<file path="src/rtl/rd_stage_sequencer.sv">
// ---------------------------------------------------------------------------
// rd_stage_sequencer
//
// Produces the 4-bit rd_stage code that drives the per-unit stage decoders.
// A run is a forward pass over every layer (codes 1,2,3,4 per layer). In
// training mode it continues with a backward pass over the same layers in
// reverse order (codes 5,6,9,10 per layer). Codes 9 and 10 carry the
// activation-derivative select bit (bit 3) for the decoders. Each stage is
// held for a programmable number of beats, and a datapath stall freezes
// the whole sequence.
//
// Handshake: start is a level request that is honoured only in IDLE. On the
// accepting edge, mode, num_layers and beats are captured. Requests in any
// other state are dropped. done is a one-cycle pulse with no back-pressure.
//
// Ports:
//   clk         system clock
//   rst         synchronous, active-high reset
//   start       launch request (sampled only in IDLE)
//   mode        0 = inference (forward only), 1 = training (forward + backward)
//   num_layers  layer count, captured at start
//   beats       cycles per stage, captured at start (0 behaves as 1)
//   stall       freezes counter, rd_stage and layer_idx while high
//   rd_stage    current stage code (registered)
//   layer_idx   layer being processed (registered)
//   stage_first high on the first beat of a stage
//   stage_last  high on the last beat of a stage
//   busy        high while a stage code is being presented
//   done        one-cycle completion pulse
// ---------------------------------------------------------------------------
module rd_stage_sequencer #(
    parameter int CNT_W   = 8,
    parameter int LAYER_W = 4
) (
    input  logic               clk,
    input  logic               rst,
    input  logic               start,
    input  logic               mode,
    input  logic [LAYER_W-1:0] num_layers,
    input  logic [CNT_W-1:0]   beats,
    input  logic               stall,
    output logic [3:0]         rd_stage,
    output logic [LAYER_W-1:0] layer_idx,
    output logic               stage_first,
    output logic               stage_last,
    output logic               busy,
    output logic               done
);

    typedef enum logic [1:0] {
        IDLE = 2'd0,
        FWD  = 2'd1,
        BWD  = 2'd2,
        FIN  = 2'd3
    } state_t;

    state_t             state, state_n;
    logic [3:0]         stage_n;
    logic [LAYER_W-1:0] layer_n;
    logic [CNT_W-1:0]   count, count_n;

    // Values captured at the accepting start edge.
    logic               mode_q;
    logic [LAYER_W-1:0] last_layer_q;   // num_layers - 1
    logic [CNT_W-1:0]   beat_max_q;     // B - 1, with beats==0 treated as B=1

    logic               accept;
    logic               at_last_beat;

    assign accept       = (state == IDLE) && start;
    assign at_last_beat = (count == beat_max_q);

    assign busy        = (state == FWD) || (state == BWD);
    assign done        = (state == FIN);
    assign stage_first = busy && (count == '0);
    assign stage_last  = busy && at_last_beat;

    // Next-state, next-stage and next-counter decode.
    always_comb begin
        state_n = state;
        stage_n = rd_stage;
        layer_n = layer_idx;
        count_n = count;
        case (state)
            IDLE: begin
                if (start) begin
                    if (num_layers == '0) begin
                        state_n = FIN;
                    end else begin
                        state_n = FWD;
                        stage_n = 4'd1;
                        layer_n = '0;
                        count_n = '0;
                    end
                end
            end
            FWD: begin
                if (!stall) begin
                    if (!at_last_beat) begin
                        count_n = count + 1'b1;
                    end else begin
                        count_n = '0;
                        case (rd_stage)
                            4'd1: stage_n = 4'd2;
                            4'd2: stage_n = 4'd3;
                            4'd3: stage_n = 4'd4;
                            default: begin
                                if (layer_idx == last_layer_q) begin
                                    if (mode_q) begin
                                        // Backward pass starts at the last layer.
                                        state_n = BWD;
                                        stage_n = 4'd5;
                                        layer_n = last_layer_q;
                                    end else begin
                                        state_n = FIN;
                                        stage_n = 4'd0;
                                        layer_n = '0;
                                    end
                                end else begin
                                    stage_n = 4'd1;
                                    layer_n = layer_idx + 1'b1;
                                end
                            end
                        endcase
                    end
                end
            end
            BWD: begin
                if (!stall) begin
                    if (!at_last_beat) begin
                        count_n = count + 1'b1;
                    end else begin
                        count_n = '0;
                        case (rd_stage)
                            4'd5: stage_n = 4'd6;
                            4'd6: stage_n = 4'd9;
                            4'd9: stage_n = 4'd10;
                            default: begin
                                if (layer_idx == '0) begin
                                    state_n = FIN;
                                    stage_n = 4'd0;
                                end else begin
                                    stage_n = 4'd5;
                                    layer_n = layer_idx - 1'b1;
                                end
                            end
                        endcase
                    end
                end
            end
            default: begin  // FIN: single cycle, start here is dropped
                state_n = IDLE;
                stage_n = 4'd0;
                layer_n = '0;
                count_n = '0;
            end
        endcase
    end

    always_ff @(posedge clk) begin
        if (rst) begin
            state        <= IDLE;
            rd_stage     <= 4'd0;
            layer_idx    <= '0;
            count        <= '0;
            mode_q       <= 1'b0;
            last_layer_q <= '0;
            beat_max_q   <= '0;
        end else begin
            state     <= state_n;
            rd_stage  <= stage_n;
            layer_idx <= layer_n;
            count     <= count_n;
            if (accept) begin
                mode_q       <= mode;
                last_layer_q <= num_layers - 1'b1;
                beat_max_q   <= (beats == '0) ? '0 : beats - 1'b1;
            end
        end
    end

endmodule

</file>
<file path="config.mk">
export PLATFORM = ihp-sg13g2
export DESIGN_NAME = rd_stage_sequencer
export DESIGN_NICKNAME = d
export VERILOG_FILES = /design/src/rtl/rd_stage_sequencer.sv
export SDC_FILE = /design/constraint.sdc
export NUM_CORES = 1
export LEC_CHECK = 0
export BUFFER_PORTS_ARGS = -buffer_cell sg13g2_buf_2
export CORE_MARGIN = 25
export CORE_UTILIZATION = 55
export CTS_CLUSTER_SIZE = 5
export DETAILED_ROUTE_END_ITERATION = 8
export PLACE_DENSITY = 0.77
export SLEW_MARGIN = 10
export SYNTH_ARGS = -nofsm -noshare
export SYNTH_HDL_FRONTEND = slang
export SYNTH_SLANG_ARGS = --single-unit
</file>
<file path="constraint.sdc">
create_clock -name clk -period 4.1 [get_ports clk]
set_clock_uncertainty 0.15 [all_clocks]
set_input_delay 0.41 -clock clk [delete_from_list [all_inputs] [get_ports clk]]
set_output_delay 0.41 -clock clk [all_outputs]
set_load 0.1 [all_outputs]
</file>
=== Word level (Yosys, flattened, before mapping) ===
Cells that the tools add are included.

* Add/subtract/negate cells: 5
* Equal/unequal tests: 23
* Muxes and demuxes: 42
* Reductions and logical operators: 16

{| class="wikitable"
|+ Operators by type and width
! kind !! count
|-
| 4-bit two-way mux || 18
|-
| 4-bit case mux with 3 select lines || 4
|-
| 8-bit two-way mux || 5
|-
| 2-bit two-way mux || 10
|-
| 2-bit != test, second input constant || 10
|-
| 9-bit AND reduction || 2
|-
| 8-bit zero test || 2
|-
| 8-bit case mux with 2 select lines || 1
|-
| 8-bit by 1-bit adder with 8-bit output, second input constant || 1
|-
| 4-bit by 2-bit equality test with 1-bit output, second input constant || 2
|-
| 4-bit by 3-bit equality test with 1-bit output, second input constant || 2
|-
| 8-bit equality test || 1
|-
| 4-bit zero test || 2
|-
| 4-bit by 1-bit subtractor with 4-bit output, second input constant || 2
|-
| 8-bit by 1-bit subtractor with 8-bit output, second input constant || 1
|-
| 3-bit two-way mux || 2
|-
| 2-bit case mux with 3 select lines || 1
|-
| 6-bit AND reduction || 1
|-
| 3-bit OR reduction || 2
|-
| 4-bit by 1-bit adder with 4-bit output, second input constant || 1
|-
| 2-bit equality test, second input constant || 2
|-
| 4-bit by 1-bit equality test with 1-bit output, second input constant || 1
|-
| 4-bit equality test || 1
|-
| 4-bit equality test, second input constant || 1
|-
| 8 further kinds || 11
|}

* Register bits after elaboration: 31
* Input bits: 17
* Output and inout bits: 12
* Logic and storage cells: 93

=== Depth between registers and ports, before layout ===
* Word-level depth: 6
* Mapped depth: 8
* Depth with buffers taken out: 6

=== Least setup slack after synthesis ===
No wires, ideal clock.

* Path type: register to output
* Start: register state[0]
* End: output port stage_first
* Data arrival time: 1877 ps
* Data required time: 3540 ps
* Path slack: 1663 ps
* Stages on the path, launching flop included: 7
* Buffers on the path: 1
* Cells stage by stage: dfrbpq_1 -> buf_8 -> nor2b_2 -> nor2_1 -> inv_1 -> nand3_1 -> nor3_1

* Cells in the longest elaborated chain, start to end: 3
* Elaborated cells between the ends (all ways): 4
* Those cells by class: eq/ne (2); reduce/logical (2)

{| class="wikitable"
|+ Ends and longest elaborated chain
! what !! RTL line !! text
|-
| from (decl) || 57 || <nowiki>state_t state, state_n;</nowiki>
|-
| from (signal assigned) || 170 || <nowiki>state <= state_n;</nowiki>
|-
| 2-bit by 1-bit equality test with 1-bit output / 2-bit equality test (equally long branches) || 73 || <nowiki>assign busy = (state == FWD) || (state == BWD);</nowiki>
|-
| 1-bit logical OR (*) || 73 ||
|-
| net busy || 46 || <nowiki>output logic busy,</nowiki>
|-
| 1-bit logical AND (*) || 75 || <nowiki>assign stage_first = busy && (count == '0);</nowiki>
|-
| to (decl) || 44 || <nowiki>output logic stage_first,</nowiki>
|}

Mark *: on every way through the listed nets, which the timed path passes. The rest lies on a longest branch.

=== Worst setup path after layout ===
* Start: register state[1]
* End: output port stage_first

* Cells in the longest elaborated chain, start to end: 3
* Elaborated cells between the ends (all ways): 4
* Those cells by class: eq/ne (2); reduce/logical (2)

{| class="wikitable"
|+ Ends and longest elaborated chain
! what !! RTL line
|-
| 2-bit by 1-bit equality test with 1-bit output / 2-bit equality test (equally long branches) || 73
|-
| 1-bit logical OR (*) || 73
|-
| 1-bit logical AND (*) || 75
|}

Every way passes the cells marked *; elsewhere a longest branch is shown, timed or not.

==> impl_metrics.py <==
metrics = {
    "cells_and_area": {
        "utilization": 0.643,
        "final_cell_mix": "31 x dfrbpq_1, 31 x tiehi, 28 x buf_2, 24 x o21ai_1",
        "drive_above_1_share": 0.145,
        "diodes": 0,
        "syn_to_final_growth_pct": 13.0,
        "stdcell_count": 338,
        "final_nets": 356,
    },
    "worst_setup_path": {
        "crit_arrival_ns": 1.36,
        "cp_num_buf_inv": 2,
        "worst_r2r_startpoint": "layer_idx[0]$_SDFFE_PP0P_",
        "r2r_end": "state[0]$_SDFFE_PP0P_",
        "crit_slowest_cell": "dfrbpq_1",
        "crit_family": "simple AND/OR/NAND/NOR gates",
        "crit_fanout": 8,
        "r2r_cells": 7,
        "worstSetupEndpointType": "output pin",
        "worstPathRequired_ns": 3.54,
        "crit_chain": "nor2b_2 -> nor2_1 -> inv_1 -> nand3_1 -> nor3_1 -> buf_2",
        "crit_type": "reg2out",
        "cp-start-kind": "register",
        "rrSetupSlack_ns": 2.45,
        "max_stage_delay_ns": 0.26,
    },
    "global_routing": {
        "grt_util_all_layers": 0.0603,
        "antenna_found_initial": 0,
        "grt_first_pass_wirelength_mm": 12.2,
        "grt_max_degree": 9,
        "grt_remaining_overflow": 0,
        "grt_pass1_vias": 2014,
    },
    "placement": {
        "hpwl_mm": 5.93,
        "post-place-cells": 328,
        "gp_congestion": 0.496,
        "portBuffers": 28,
    },
    "min_path": {
        "whs_endpoint": "beat_max_q[3]$_SDFFE_PP0P_",
        "min_path_type": "reg2reg",
        "hold_depth": 2,
        "hp-start": "beat_max_q[3]$_SDFFE_PP0P_",
    },
    "floorplan": {
        "start_util": 0.569,
        "row_count": 22,
        "die_x_um": 135,
        "core_um2": 7070,
        "die_h_um": 135,
        "pin_count": 29,
        "die_area_um2": 18300,
        "tap_cells": 0,
    },
    "drt": {
        "wirelength_mm": 7.50,
        "drc": 0,
        "dr_total_vias": 2001,
        "first_iter_violations": 111,
        "detail_route.first_pass.iterations": 4,
        "final_antenna_net_count": 0,
        "post_drt_via_cell_ratio": 5.92,
        "wl_per_cell_um": 22.2,
    },
    "status": {
        "status": "completed",
    },
    "clock_tree": {
        "clkLatencyLatePin_ns": 0.23,
        "postCtsSetupBuffers": 0,
        "clk_pin_slew_ns": 0.04,
        "clk_path_buf_depth": 2,
        "cts_root_buf": "buf_4",
        "cts_hold_buf": 0,
        "cts_tree": "built",
        "h-tree-depth": 3,
        "clock-sinks": 31,
        "post_cts_resized": 0,
        "numCtsBuffers": 9,
    },
    "sta": {
        "max_freq_mhz": 521,
        "rsz0062_at_grt": "no",
        "tightestPinTransition_ns": 0.285,
        "slew_headroom": 0.886,
        "setup_viol": 0,
        "fin_crit_sh": 0.468,
        "tns_ns": 0,
        "final_max_slew_viol_count": 0,
        "min_period_ns": 1.92,
        "final_hold_viol_count": 0,
        "drv_fanout": 0,
    },
    "logic_synthesis": {
        "synth_area_leaders": "dfrbpq_1 38%, o21ai_1 5.4%, a21oi_1 5.2%",
        "syn-cell-area_um2": 4020,
        "avgSynthCellArea_um2": 15.0,
        "synth.distinct_cells": 36,
        "synth-seq-cells": 31,
        "yosys_warnings": 1,
        "synth.yosys.seq_area_share": 0.378,
        "netlist.area_leader.share": 0.378,
        "yosysTopAreaCell": "dfrbpq_1",
        "synth_ff_type": "dfrbpq_1",
        "synth_cells": 267,
    },
    "flow_run": {
        "max_cap_violations": 0,
    },
    "power": {
        "p_leak_nw": 171,
        "vdd_drop_max_uv": 2830,
        "p_per_area_nw_per_um2": 276,
    },
}
==> power by group <==
| part | switching, mW | total (mW) | internal (mW) |
|---|---|---|---|
| clock | 0.0747 | 0.156 | 0.0808 |
| sequential | 0.0436 | 0.533 | 0.489 |
| combinational | 0.378 | 0.566 | 0.188 |
| total | 0.497 | 1.25 | 0.758 |
==> synthesized netlist by cell type, drive strengths merged, types with 4 or more instances <==
| master | instances |
|---|---|
| xnor2 | 14 |
| a221oi | 7 |
| or4 | 4 |
| a22oi | 6 |
| dfrbpq | 31 |
| inv | 7 |
| nor2b | 11 |
| nand2 | 23 |
| nor4 | 5 |
| a21oi | 24 |
| xor2 | 14 |
| nand2b | 5 |
| buf | 13 |
| nor3 | 13 |
| nand3 | 11 |
| nor2 | 22 |
| o21ai | 24 |
| and2 | 14 |
==> worst register-to-register path: stages, from the launching register on <==
cell and delay [ns]:
dfrbpq_1 0.27, buf_1 0.18, xnor2_1 0.14, and4_1 0.23, nor2_1 0.11, nor4_2 0.21, mux2_1 0.20, and2_1 0.07
==> worst max-delay path by stage <==
| stage | from | endpoint | slack (ns) | cells past startpoint |
|---|---|---|---|---|
| after floorplan | state[0]$_SDFFE_PP0P_ | stage_first | 1.66 | 6 |
| after global placement | num_layers[0] | rd_stage[3]$_SDFFE_PP0P_ | 2.43 | 8 |
| after detailed placement | num_layers[0] | rd_stage[3]$_SDFFE_PP0P_ | 2.37 | 8 |
| after CTS | state[1]$_SDFFE_PP0P_ | stage_first | 2.16 | 6 |
| after global routing | state[1]$_SDFFE_PP0P_ | stage_first | 2.03 | 6 |
| final | state[1]$_SDFFE_PP0P_ | stage_first | 2.18 | 6 |
==> sequential cells by signal, indices dropped and copies added, names as in the netlist <==
signal        cells
mode_q            1
rd_stage          4
last_layer_q      4
state             2
layer_idx         4
beat_max_q        8
count             8
==> final cells by class <==
type | instances | area (um2)
fill | 407 | 2530
multi-input combinational | 215 | 2250
sequential | 31 | 1520
timing repair buffer | 44 | 370
tie | 31 | 225
clock buffer | 9 | 131
inverter | 7 | 38.1
clock inverter | 1 | 5.44
==> layer usage <==
layer / vias to the layer above / wire, um / track usage
Metal5: - / 0 / 0
Metal1: 1072 / - / -
Metal2: 881 / 4000 / 0.154
Metal4: 0 / 265 / 0
Metal3: 48 / 3230 / 0.0935
==> through the flow <==
step / setup WS, ns / total power [mW] / hold slack (ns) / area [um2]
after floorplan: 1.66 / 1.00 / 0.131 / 4230
after global placement: 2.43 / 1.09 / 0.146 / 4400
after detailed placement: 2.37 / 1.10 / 0.150 / 4400
after CTS: 2.16 / 1.26 / 0.161 / 4540
after global routing: 2.03 / 1.33 / 0.172 / 4540
final: 2.18 / 1.25 / 0.154 / 4540
==> cell families (layout without fill, tap and decap cells) <==
| kind of cell | count (synthesis) | count (layout) | synth area share |
|---|---|---|---|
| xor gates and xnor gates | 28 | 28 | 0.101 |
| DFF | 31 | 31 | 0.378 |
| AOI/OAI and AO/OA | 64 | 64 | 0.161 |
| other | 1 | 31 | 0.00181 |
| and+or+nand+nor | 121 | 121 | 0.290 |
| buffers and inverters | 20 | 61 | 0.0596 |
| muxes | 2 | 2 | 0.00903 |
(Power assumes the default switching activity.)
